[src/rtl/cpu_pkg.sv]
// Shared types for the data-memory port arbiter: default widths, FSM states and grant codes.
package cpu_pkg;
  localparam int ADDR_W_DEF = 4;
  localparam int DATA_W_DEF = 16;

  typedef enum logic [1:0] {IDLE, ACCESS, DONE, GAP} arb_state_t;
  typedef enum logic [1:0] {G_NONE, G_RD0, G_RD1, G_WR} arb_grant_t;
endpackage

[src/rtl/dmem_port_arbiter_if.sv]
// Data-memory side of the arbiter: strobe/done handshake with separate read and write address buses.
interface dmem_port_arbiter_if
  import cpu_pkg::*;
#(
  parameter int ADDR_W = ADDR_W_DEF,
  parameter int DATA_W = DATA_W_DEF
);
  logic              mem_in;
  logic [ADDR_W-1:0] mem_adr;
  logic [DATA_W-1:0] mem_rdata;
  logic              mem_we;
  logic [ADDR_W-1:0] mem_adr_w;
  logic [DATA_W-1:0] mem_wdata;
  logic              mem_done;

  modport master (
    output mem_in, mem_adr, mem_we, mem_adr_w, mem_wdata,
    input  mem_rdata, mem_done
  );

  modport slave (
    input  mem_in, mem_adr, mem_we, mem_adr_w, mem_wdata,
    output mem_rdata, mem_done
  );
endinterface

[src/rtl/dmem_arb_pick.sv]
// Combinational grant selection: write wins, reads share by round robin (rr=0 favours rd0).
module dmem_arb_pick
  import cpu_pkg::*;
(
  input  logic       rd0_req,
  input  logic       rd1_req,
  input  logic       wr_req,
  input  logic       rr,
  output arb_grant_t grant
);
  always_comb begin
    grant = G_NONE;
    if (wr_req)                 grant = G_WR;
    else if (rd0_req && rd1_req) grant = rr ? G_RD1 : G_RD0;
    else if (rd0_req)           grant = G_RD0;
    else if (rd1_req)           grant = G_RD1;
  end
endmodule

[src/rtl/dmem_port_arbiter.sv]
// Shares one strobe/done data-memory port between two operand reads and the writeback write.
// Every access runs IDLE -> ACCESS -> DONE -> GAP so the memory always sees two idle strobe cycles.
module dmem_port_arbiter
  import cpu_pkg::*;
#(
  parameter int ADDR_W  = ADDR_W_DEF,
  parameter int DATA_W  = DATA_W_DEF,
  parameter int TIMEOUT = 15
) (
  input  logic                 clk,
  input  logic                 rst_n,
  input  logic                 rd0_req,
  input  logic [ADDR_W-1:0]    rd0_adr,
  output logic [DATA_W-1:0]    rd0_data,
  output logic                 rd0_ack,
  input  logic                 rd1_req,
  input  logic [ADDR_W-1:0]    rd1_adr,
  output logic [DATA_W-1:0]    rd1_data,
  output logic                 rd1_ack,
  input  logic                 wr_req,
  input  logic [ADDR_W-1:0]    wr_adr,
  input  logic [DATA_W-1:0]    wr_data,
  output logic                 wr_ack,
  dmem_port_arbiter_if.master  mem,
  output logic                 busy,
  output logic                 err_timeout
);
  localparam int TW = (TIMEOUT > 1) ? $clog2(TIMEOUT) : 1;

  arb_state_t      state, state_nxt;
  arb_grant_t      grant, pick;
  logic            rr;
  logic [TW-1:0]   tcnt;
  logic            done_hit, tmo_hit;

  dmem_arb_pick u_pick (
    .rd0_req (rd0_req),
    .rd1_req (rd1_req),
    .wr_req  (wr_req),
    .rr      (rr),
    .grant   (pick)
  );

  assign busy = (state != IDLE);

  always_comb begin
    state_nxt = state;
    done_hit  = 1'b0;
    tmo_hit   = 1'b0;
    case (state)
      IDLE:   if (pick != G_NONE) state_nxt = ACCESS;
      ACCESS: begin
        if (mem.mem_done) begin
          done_hit  = 1'b1;
          state_nxt = DONE;
        end else if (TIMEOUT != 0 && tcnt == TW'(TIMEOUT - 1)) begin
          tmo_hit   = 1'b1;
          state_nxt = DONE;
        end
      end
      DONE:    state_nxt = GAP;
      GAP:     state_nxt = IDLE;
      default: state_nxt = IDLE;
    endcase
  end

  always_ff @(posedge clk or negedge rst_n) begin
    if (!rst_n) begin
      state         <= IDLE;
      grant         <= G_NONE;
      rr            <= 1'b0;
      tcnt          <= '0;
      mem.mem_in    <= 1'b0;
      mem.mem_we    <= 1'b0;
      mem.mem_adr   <= '0;
      mem.mem_adr_w <= '0;
      mem.mem_wdata <= '0;
      rd0_data      <= '0;
      rd1_data      <= '0;
      rd0_ack       <= 1'b0;
      rd1_ack       <= 1'b0;
      wr_ack        <= 1'b0;
      err_timeout   <= 1'b0;
    end else begin
      state       <= state_nxt;
      rd0_ack     <= 1'b0;
      rd1_ack     <= 1'b0;
      wr_ack      <= 1'b0;
      err_timeout <= 1'b0;
      tcnt        <= (state == ACCESS && state_nxt == ACCESS) ? tcnt + 1'b1 : '0;

      if (state == IDLE && pick != G_NONE) begin
        grant      <= pick;
        mem.mem_in <= (pick != G_WR);
        mem.mem_we <= (pick == G_WR);
        if (pick == G_WR) begin
          mem.mem_adr_w <= wr_adr;
          mem.mem_wdata <= wr_data;
        end else begin
          mem.mem_adr <= (pick == G_RD0) ? rd0_adr : rd1_adr;
        end
        // Point at the read port that did not just win; writes leave it alone.
        if (pick == G_RD0)      rr <= 1'b1;
        else if (pick == G_RD1) rr <= 1'b0;
      end

      if (done_hit || tmo_hit) begin
        mem.mem_in  <= 1'b0;
        mem.mem_we  <= 1'b0;
        rd0_ack     <= (grant == G_RD0);
        rd1_ack     <= (grant == G_RD1);
        wr_ack      <= (grant == G_WR);
        err_timeout <= tmo_hit;
        if (done_hit && grant == G_RD0) rd0_data <= mem.mem_rdata;
        if (done_hit && grant == G_RD1) rd1_data <= mem.mem_rdata;
      end
    end
  end
endmodule

[src/flat_wrapper.sv]
// flat-port wrapper written by rule: the top's interface ports become plain ports
module dmem_port_arbiter_flat import cpu_pkg::*;
#(
  parameter int ADDR_W  = ADDR_W_DEF,
  parameter int DATA_W  = DATA_W_DEF,
  parameter int TIMEOUT = 15
)
  (clk, rst_n, rd0_req, rd0_adr, rd0_data, rd0_ack, rd1_req, rd1_adr, rd1_data, rd1_ack, wr_req, wr_adr, wr_data, wr_ack, busy, err_timeout, mem_mem_in, mem_mem_adr, mem_mem_we, mem_mem_adr_w, mem_mem_wdata, mem_mem_rdata, mem_mem_done);
  dmem_port_arbiter_if #(.ADDR_W(ADDR_W), .DATA_W(DATA_W)) mem_i ();
  input  logic clk;
  input  logic rst_n;
  input  logic rd0_req;
  input  logic [ADDR_W-1:0] rd0_adr;
  output logic [DATA_W-1:0] rd0_data;
  output logic rd0_ack;
  input  logic rd1_req;
  input  logic [ADDR_W-1:0] rd1_adr;
  output logic [DATA_W-1:0] rd1_data;
  output logic rd1_ack;
  input  logic wr_req;
  input  logic [ADDR_W-1:0] wr_adr;
  input  logic [DATA_W-1:0] wr_data;
  output logic wr_ack;
  output logic busy;
  output logic err_timeout;
  output wire logic [$bits(mem_i.mem_in)-1:0] mem_mem_in;
  output wire logic [$bits(mem_i.mem_adr)-1:0] mem_mem_adr;
  output wire logic [$bits(mem_i.mem_we)-1:0] mem_mem_we;
  output wire logic [$bits(mem_i.mem_adr_w)-1:0] mem_mem_adr_w;
  output wire logic [$bits(mem_i.mem_wdata)-1:0] mem_mem_wdata;
  input wire logic [$bits(mem_i.mem_rdata)-1:0] mem_mem_rdata;
  input wire logic [$bits(mem_i.mem_done)-1:0] mem_mem_done;
  assign mem_mem_in = mem_i.mem_in;
  assign mem_mem_adr = mem_i.mem_adr;
  assign mem_mem_we = mem_i.mem_we;
  assign mem_mem_adr_w = mem_i.mem_adr_w;
  assign mem_mem_wdata = mem_i.mem_wdata;
  assign mem_i.mem_rdata = mem_mem_rdata;
  assign mem_i.mem_done = mem_mem_done;
  dmem_port_arbiter #(.ADDR_W(ADDR_W), .DATA_W(DATA_W), .TIMEOUT(TIMEOUT)) u_core (.clk(clk), .rst_n(rst_n), .rd0_req(rd0_req), .rd0_adr(rd0_adr), .rd0_data(rd0_data), .rd0_ack(rd0_ack), .rd1_req(rd1_req), .rd1_adr(rd1_adr), .rd1_data(rd1_data), .rd1_ack(rd1_ack), .wr_req(wr_req), .wr_adr(wr_adr), .wr_data(wr_data), .wr_ack(wr_ack), .mem(mem_i), .busy(busy), .err_timeout(err_timeout));
endmodule
[config.mk]
export PLATFORM = ihp-sg13g2
export DESIGN_NAME = dmem_port_arbiter_flat
export DESIGN_NICKNAME = d
export VERILOG_FILES = /design/src/rtl/cpu_pkg.sv /design/src/rtl/dmem_port_arbiter_if.sv /design/src/rtl/dmem_arb_pick.sv /design/src/rtl/dmem_port_arbiter.sv /design/src/flat_wrapper.sv
export SDC_FILE = /design/constraint.sdc
export NUM_CORES = 1
export LEC_CHECK = 0
export ABC_CLOCK_PERIOD_IN_PS = 1260
export BUFFER_PORTS_ARGS = -buffer_cell sg13g2_buf_2
export CORE_ASPECT_RATIO = 0.6
export CORE_MARGIN = 20
export CORE_UTILIZATION = 25
export CTS_CLUSTER_DIAMETER = 200
export DETAILED_ROUTE_END_ITERATION = 8
export PLACE_DENSITY_LB_ADDON = 0.2
export SETUP_SLACK_MARGIN = 0.3
export SLEW_MARGIN = 10
export SYNTH_ARGS = -nofsm -noshare
export SYNTH_HDL_FRONTEND = slang
export SYNTH_SLANG_ARGS = --single-unit
[constraint.sdc]
create_clock -name clk -period 1.26 [get_ports clk]
set_clock_uncertainty 0.1 [all_clocks]
set_input_delay 0.252 -clock clk [delete_from_list [all_inputs] [get_ports clk]]
set_output_delay 0.252 -clock clk [all_outputs]
set_load 0.01 [all_outputs]
==> results.md, run 1 <==
* Max Cap Violations at 0
* Worst r2r src: u_core.state[1]$_DFF_PN0_
* Placed cells at approximately 330
* Worst setup path class: register to primary output
* Critical Path Max Stage Delay at ~0.19 ns
* F_max at approximately 0.91 GHz
* Diodes inserted at 0
* CP Max Fanout at 2
* Critical path's slowest cell: dfrbpq_2
* Worst-path clk slew at about 0.030 ns
* Mean Syn Cell Area at roughly 26 sq um
* Fin crit share at 0.869
* Vias in the first global route at 2424
* Fraction of layout cells with a size suffix above 1 at 0.574
* Die H at approximately 150 um
* Rel. slew slack at 0.914
* Area Overhead vs Synth at 52.7%
* CTS tree: done
* First-pass GRT wire length at approximately 18000 um
* Top FF cell, synth: dfrbpq_1
* Cell with the most instances after synthesis: dfrbpq_1
* Final Hold Fails at 0
* LEAKAGE at between 800 and 900 nW
* Total number of vias at a little over 2000
* # setup viols final at 0
* Die ar. at 0.0342 sq mm
* WP data required at a little over 0.9 ns
* Fillers at about 1200
* CP Capture Type: primary output
* Failing checks: max-fanout violations
* Number of vias per cell at 5.19
* WHS Endpoint: u_core.mem.mem_wdata[1]$_DFFE_PN0P_
* Yosys warns at 1
* Reg2reg path depth at 7
* DRT antenna net count at 0
* Area occupied by multi-input gates at 0.00161 sq mm
* Top cell type's share of synthesized area at 0.671
* Synth Cell Area at between 0.005 and 0.006 sq mm
* R2R Path End: u_core.rd1_data[4]$_DFFE_PN0P_
* Initial core utilization at 0.264
* Final wirelength at between 10000 and 15000 um
* Pins over their slew limit at 0
* Routed WL per cell at between 30 and 40 um
* Setup TNS at 0 ns
* Crit path DAT at 0.74 ns
* Syn nets at 250
* Die W at 226 um
* First DRT Iteration DRCs at 85
* Power Dens Cells at ~1300 mW/mm^2
* Final WS setup at 0.165 ns
* Cell taking the most area after synthesis: dfrbpq_1
* #FFs+latches synth at just over 70
* Status: complete, but fails checks
* Most frequent CP cell: buf_8
* Post-Layout Cell Count at slightly below 400
* CTS Buf Count at 17
* Internal reg-to-reg setup slack at ~0.2 ns
* Final hold slack at about 0.051 ns
* CP Cell Sequence: nor2_2 > inv_2 > buf_8 > buf_8
* Storage cell area at ~0.0035 sq mm
* Root Driver: buf_8
* Post-Place Setup Slack at 0.117 ns
* 1st-pass router iterations at 4
* Tot Pwr at between 10 and 15 mW
* Pin count of the biggest net entering global routing at 17
* Syn Inst Count at 200
* Critical path's top delay family: flip-flops
* Max H-tree Level at 4
* Min-delay worst type: input pin to register
* Unique masters post-synth at 22
* Worst slew pin tran at approximately 0.21 ns
* Tap Count at 0
* Ports at between 100 and 150
* Min Tclk post-route at ~1.1 ns
* Grt ovf at 0
* Pins over their fanout limit at 1
* Worst skew pair latency at approximately 0.29 ns
* Hold depth at 2
* FP Rows at 28
* Crit path depth at 4
* Hold Crit Start: wr_data[1]
* RePlAce Congestion at around 0.56
* Synth top cells by count: 71 x dfrbpq_1, 45 x mux2_1, 14 x inv_1
* GRT Util Overall at 0.0470
* Clock Path Buffers at 2
* Core area at 0.0196 sq mm
* Synth top area cells: dfrbpq_1 67%, mux2_1 16%, mux2_2 4.6%
* DRC at 0
* Startpoint types: register
* Final HPWL DP at 9080 um
* Initial antenna violation count at 0
* Post-synthesis sequential area ratio at 0.671
* Port bufs at roughly 110
* Clock sinks at around 70
* RSZ-0062 raised after global routing: true
* Nets at between 400 and 500
* Worst vdd ir at 15300 uV
* CP bufs+invs at 3
[through the flow]
step / cell area (sq um) / util
final: 7910 / 0.403
after global routing: 7910 / 0.403
after CTS: 7510 / 0.383
after detailed placement: 6370 / 0.325
after global placement: 6370 / 0.325
after floorplan: 5180 / -
[cell type report]
class | instances | area share
clock buffer | 17 | 0.0947
clock inverter | 9 | 0.00619
inverter | 14 | 0.00986
multi-input combinational | 111 | 0.204
sequential | 71 | 0.448
timing repair buffer | 168 | 0.237
[sequential cells by signal, indices dropped and copies added, names as in the netlist]
name                  flops
u_core.rd1_ack            1
u_core.rd1_data          16
u_core.wr_ack             1
u_core.rd0_data          16
u_core.grant              2
u_core.state              2
u_core.tcnt               4
u_core.mem.mem_adr        4
u_core.mem.mem_wdata     16
u_core.mem.mem_in         1
u_core.rr                 1
u_core.mem.mem_we         1
u_core.rd0_ack            1
u_core.mem.mem_adr_w      4
u_core.err_timeout        1
[kinds of logic after synthesis]
| kind of cell | share of synthesized area |
|---|---|
| AO/OA/AOI/OAI | 0.0346 |
| buffers and inverters | 0.0273 |
| flip-flops | 0.671 |
| multiplexers | 0.204 |
| AND/OR/NAND/NOR | 0.0627 |
[power breakdown]
part           switching [mW]  internal, mW  total, mW
sequential              0.384          4.55       4.94
combinational           0.993          1.73       2.72
clock                   0.786          1.92       2.70
[per-layer routing]
layer | share of wire | vias to the layer above | wire, um | global-route usage
Metal4 | 0.00042 | 0 | 5 | 0
Metal5 | 0 | - | 0 | 0
Metal3 | 0.55 | 2 | 6520 | 0.0953
Metal2 | 0.45 | 891 | 5350 | 0.0916
Metal1 | - | 1130 | - | -
[repair_timing]
action,4_1_cts,5_1_grt
pin swaps,7,8
endpoints found under the setup margin,69,101
setup buffers,16,14
gates resized for setup,39,51
hold buffers,0,0
[placed cells by master (no fill, tap or decap), types with 5 or more instances in the layout]
| master | instances |
|---|---|
| buf_2 | 117 |
| buf_8 | 19 |
| inv_1 | 22 |
| dfrbpq_1 | 34 |
| buf_1 | 29 |
| o21ai_1 | 7 |
| a22oi_1 | 5 |
| dfrbpq_2 | 37 |
| mux2_1 | 45 |
| nor2_2 | 6 |
| mux2_2 | 12 |
| buf_16 | 20 |
[worst max path at each step]
stage,startpoint,end,slack (ns)
finish,u_core.state[1]$_DFF_PN0_,busy,0.17
global route,u_core.state[1]$_DFF_PN0_,busy,0.12
CTS,u_core.state[0]$_DFF_PN0_,busy,0.14
detailed placement,u_core.state[0]$_DFF_PN0_,u_core.rd1_data[0]$_DFFE_PN0P_,0.12
global placement,u_core.state[1]$_DFF_PN0_,u_core.mem.mem_wdata[1]$_DFFE_PN0P_,0.16
floorplan,u_core.state[0]$_DFF_PN0_,u_core.rd0_data[0]$_DFFE_PN0P_,0.20
No activity file was read; power rests on OpenSTA's default activity.
==> run 2: changes to the inputs <==
CORE_MARGIN = default   (was 20)
CTS_BUF_LIST = sg13g2_buf_16   (was default)
CTS_CLUSTER_SIZE = 8   (was default)
==> results.md, run 2 (same netlist as run 1, synthesis figures left out) <==
* RePlAce Congestion at ~0.53
* Routed WL per cell at roughly 30 um
* Final HPWL DP at 8560 um
* Port bufs at between 100 and 150
* WL Metal4 at 18 um
* Area occupied by multi-input gates at roughly 0.0016 sq mm
* Setup TNS at 0 ns
* GRT Util Overall at 0.0471
* Grt Metal4 use at 0
* Pin count of the biggest net entering global routing at 17
* F_max at roughly 0.97 GHz
* CTS tree: done
* Rel. slew slack at 0.917
* CP Capture Type: primary output
* Worst-path clk slew at 0.02 ns
* Tot Pwr at 10.0 mW
* Initial antenna violation count at 0
* Wire length on Metal2 at around 5100 um
* Hold_buf cts at 0
* Total number of vias at ~2000
* Fin crit share at 0.817
* Die W at between 200 and 250 um
* Worst slew pin tran at 0.208 ns
* Min Tclk post-route at a little over 1 ns
* Vias in the first global route at approximately 2400
* 1st-pass router iterations at 4
* Fillers at approximately 1200
* Pins over their slew limit at 0
* Commonest non-fill, non-tap cell in the layout: buf_2
* Metal3 WL at about 5900 um
* WP data required at roughly 0.9 ns
* Storage cell area at around 0.0035 sq mm
* Area Overhead vs Synth at 45.7%
* Number of vias per cell at approximately 5.3
* Min-delay worst type: input pin to register
* Ports at between 100 and 150
* CP Max Fanout at 3
* Metal3 Use GR at 0.0937
* DRT antenna net count at 0
* Clock Path Buffers at 2
* Max Cap Violations at 0
* Initial core utilization at 0.255
* Diodes inserted at 0
* Core Util, Final at 0.372
* Metal2 Resource Use GR at 0.0938
* Worst skew pair latency at approximately 0.21 ns
* Die H at 147 um
* Root Driver: buf_16
* Nets at between 400 and 500
* Largest regs: u_core.mem.mem_wdata: 16 flops, u_core.rd0_data: 16 flops, u_core.rd1_data: 16 flops
* Pins over their fanout limit at 1
* LEAKAGE at approximately 870 nW
* Internal power at roughly 8 mW
* RSZ-0062 raised after global routing: true
* NetSw at about 2.1 mW
* Fraction of layout cells with a size suffix above 1 at 0.484
* First DRT Iteration DRCs at 63
* Startpoint types: register
* Worst setup path class: register to primary output
* Sw Share at 0.208
* Clock sinks at 71
* Most frequent cells in the layout: 117 x buf_2, 68 x dfrbpq_1, 45 x mux2_1, 22 x inv_1, 21 x buf_16
* # setup viols final at 0
* First-pass GRT wire length at approximately 17000 um
* Reg power frac at 0.482
* Final Hold Fails at 0
* CTS Buf Count at 17
* Crit path DAT at between 0.6 and 0.7 ns
* DRC at 0
* Most used routing layer: Metal2
* Clk pwr share at 0.275
* Tap Count at 0
* Failing checks: max-fanout violations
* Worst vdd ir at roughly 8700 uV
* Grt ovf at 0
* Core area at just over 0.02 sq mm
* Final wirelength at between 10000 and 15000 um
* Max H-tree Level at 4
* FP Rows at 29
* Power Dens Cells at between 1000 and 1500 mW/mm^2
* Die ar. at 0.0324 sq mm
* Status: complete, but fails checks
* Combinational power share at 0.243
[run 2: cell types whose count changed in the layout (fill, tap and decap cells not counted), sizes merged]
| cell | delta |
|---|---|
| buf | -22 |
[run 2: area by class of cell]
type,instances,share of cell area
inverter,14,0.0103
sequential,71,0.461
clock buffer,17,0.102
clock inverter,9,0.00649
multi-input combinational,111,0.211
timing repair buffer,146,0.209
[run 2: final timing paths]
kind / start / endpoint / slack [ns] / depth (start not counted)
setup / recovery: u_core.state[0]$_DFF_PN0_ / busy / 0.23 / 4
hold / removal: wr_data[6] / u_core.mem.mem_wdata[6]$_DFFE_PN0P_ / 0.13 / 2
setup reg to reg: u_core.state[1]$_DFF_PN0_ / u_core.rd1_data[3]$_DFFE_PN0P_ / 0.23 / 6
hold reg to reg: u_core.mem.mem_wdata[9]$_DFFE_PN0P_ / u_core.mem.mem_wdata[9]$_DFFE_PN0P_ / 0.21 / 1
max in group asynchronous: rst_n / u_core.mem.mem_wdata[11]$_DFFE_PN0P_ / 0.54 / 3
min in group asynchronous: rst_n / u_core.rd1_data[10]$_DFFE_PN0P_ / 0.16 / 1
[run 2: what timing repair did]
action / in CTS / in global routing
endpoints found under the setup margin: 63 / 63
pin swaps: 6 / 2
resized for setup: 17 / 13
setup buffers: 9 / 4
[run 2: per-layer routing]
layer   up-vias  share of wire
Metal1     1079              -
Metal2      883           0.46
Metal5        -              0
Metal4        0         0.0016
Metal3        2           0.54
[run 2: power groups by stage]
| stage | Combinational (mW) | Sequential, mW | Clock (mW) |
|---|---|---|---|
| after CTS | 2.33 | 4.84 | 2.80 |
| after floorplan | 0.941 | 4.95 | 0 |
| final | 2.44 | 4.82 | 2.75 |
| after detailed placement | 2.15 | 4.84 | 0 |
| after global routing | 2.64 | 4.93 | 2.90 |
| after global placement | 2.15 | 4.85 | 0 |
[run 2: worst max-delay path, cell delays in order, from the launching register on]
cell      delay (ns)
dfrbpq_2        0.18
nor2_2          0.09
inv_2           0.05
buf_8           0.08
buf_8           0.07
[run 2: per-stage QoR]
step | setup WS [ns] | hold slack, ns | area [sq um] | std cells
final | 0.230 | 0.134 | 7550 | 368
after global routing | 0.164 | 0.108 | 7550 | 368
after CTS | 0.218 | 0.106 | 7380 | 364
after detailed placement | 0.114 | 0.196 | 6360 | 329
after global placement | 0.156 | 0.194 | 6360 | 329
after floorplan | 0.197 | 0.176 | 5180 | 200
==> run 3: changes to the inputs <==
ABC_CLOCK_PERIOD_IN_PS = 880   (was 1260)
clock period = 0.88 ns   (was 1.26 ns; I/O delays follow)
==> results.md, run 3 (same netlist as run 1, synthesis figures left out) <==
* Tot Pwr at 16.1 mW
* Worst setup path class: register to primary output
* Clock Path Buffers at 2
* Nets at between 400 and 500
* Status: complete, but fails checks
* Root Driver: buf_16
* Max H-tree Level at 4
* CP Capture Type: primary output
* Worst vdd ir at between 10000 and 15000 uV
* Clock sinks at around 70
* Internal reg-to-reg setup slack at -0.15 ns
* CTS Buf Count at 17
* First DRT Iteration DRCs at 90
* Routed WL per cell at roughly 28 um
* Max Cap Violations at 0
* Post-Layout Cell Count at 447
* Post-Place Setup Slack at -0.143 ns
* # setup viols final at 65
* Core Util, Final at 0.428
* F_max at a little under 1 GHz
* Placed cells at about 350
* Min-delay worst type: input pin to register
* DRT antenna net count at 0
* Startpoint types: register
* Tap Count at 0
* Number of vias per cell at a little under 5
* Fin crit share at 1.17
* Die ar. at around 0.032 sq mm
* Power Dens Cells at between 1500 and 2000 mW/mm^2
* Crit path DAT at 0.75 ns
* DRC at 0
* Port bufs at between 100 and 150
* Die H at ~150 um
* Largest regs: u_core.mem.mem_wdata: 16 flops, u_core.rd0_data: 16 flops, u_core.rd1_data: 16 flops
* CP Max Fanout at 2
* Total number of vias at between 2000 and 2500
* CTS tree: done
* Diodes inserted at 0
* Final Hold Fails at 0
* RePlAce Congestion at 0.538
* RSZ-0062 raised after global routing: true
* Worst-path clk slew at ~0.02 ns
* 1st-pass router iterations at 4
* Failing checks: max-fanout violations, negative setup slack
* Ports at approximately 110
* FP Rows at 29
* Final HPWL DP at approximately 9000 um
* Pin count of the biggest net entering global routing at 17
* Commonest non-fill, non-tap cell in the layout: buf_2
* Vias in the first global route at 2637
* Final WS setup at -0.147 ns
* Initial antenna violation count at 0
* Grt ovf at 0
* WP data required at ~0.60 ns
* Most frequent cells in the layout: 91 x buf_2, 79 x buf_1, 45 x mux2_1, 40 x buf_8, 39 x dfrbpq_1
* Rel. slew slack at 0.944
* Die W at 221 um
* LEAKAGE at 809 nW
* Core area at just over 0.02 sq mm
* Initial core utilization at 0.255
* Min Tclk post-route at 1.03 ns
* Worst slew pin tran at 0.139 ns
* Pins over their slew limit at 0
* GRT Util Overall at 0.0522
* Fraction of layout cells with a size suffix above 1 at 0.497
* First-pass GRT wire length at 18400 um
* Area Overhead vs Synth at 67.8%
* Setup TNS at -7.83 ns
* Final wirelength at 12500 um
* Pins over their fanout limit at 1
* Worst skew pair latency at around 0.22 ns
-- run 3: cell count changes in the layout (fill, tap and decap cells not counted), sizes merged --
cell  previous run  this run
inv             23        29
buf            163       236
-- run 3: area by class of cell --
cell class	instances	area, sq um
fillers	1218	11600
flip-flops and latches	71	3540
repair buffers	219	2600
multi-input cells	111	1620
clock buffers	17	771
clock inverters	15	81.6
inverters	14	81.6
-- run 3: path summary, 6_finish.rpt --
check / startpoint / endpoint / cells after the start
min in group asynchronous: rst_n / u_core.rd0_data[11]$_DFFE_PN0P_ / 2
max in group asynchronous: rst_n / u_core.rd1_data[7]$_DFFE_PN0P_ / 3
worst max-delay path: u_core.state[0]$_DFF_PN0_ / busy / 5
worst max register to register: u_core.state[0]$_DFF_PN0_ / u_core.rd1_data[0]$_DFFE_PN0P_ / 5
worst min register to register: u_core.mem.mem_adr[0]$_DFFE_PN0P_ / u_core.mem.mem_adr[0]$_DFFE_PN0P_ / 1
worst min-delay path: wr_data[10] / u_core.mem.mem_wdata[10]$_DFFE_PN0P_ / 2
-- run 3: what timing repair did --
item	in CTS	in global routing
pin swaps	6	7
setup buffers	46	15
endpoints found under the setup margin	140	134
gates resized for setup	54	38
cloned	0	0
hold buffers	0	0
-- run 3: per-stage QoR --
step	hold slack [ns]	cell area, sq um
after floorplan	0.173	5240
after global placement	0.208	6650
after detailed placement	0.209	6650
after CTS	0.0313	8210
after global routing	0.0345	8690
final	0.0552	8690
-- run 3: power by group --
group / internal, mW / switching, mW / total (mW)
Sequential: 6.52 / 0.601 / 7.12
Combinational: 3.35 / 1.65 / 5.00
Clock: 2.83 / 1.18 / 4.01
-- run 3: routing by layer --
layer,share of wire,GRT usage,wire (um)
Metal5,0,0,0
Metal4,0.00080,0,10
Metal3,0.52,0.101,6450
Metal2,0.48,0.108,6050
-- run 3: worst max-delay path, stage by stage (launching register included) --
cell      delay (ns)
dfrbpq_2        0.19
buf_8           0.07
nor2_2          0.09
inv_4           0.04
buf_8           0.08
buf_8           0.07
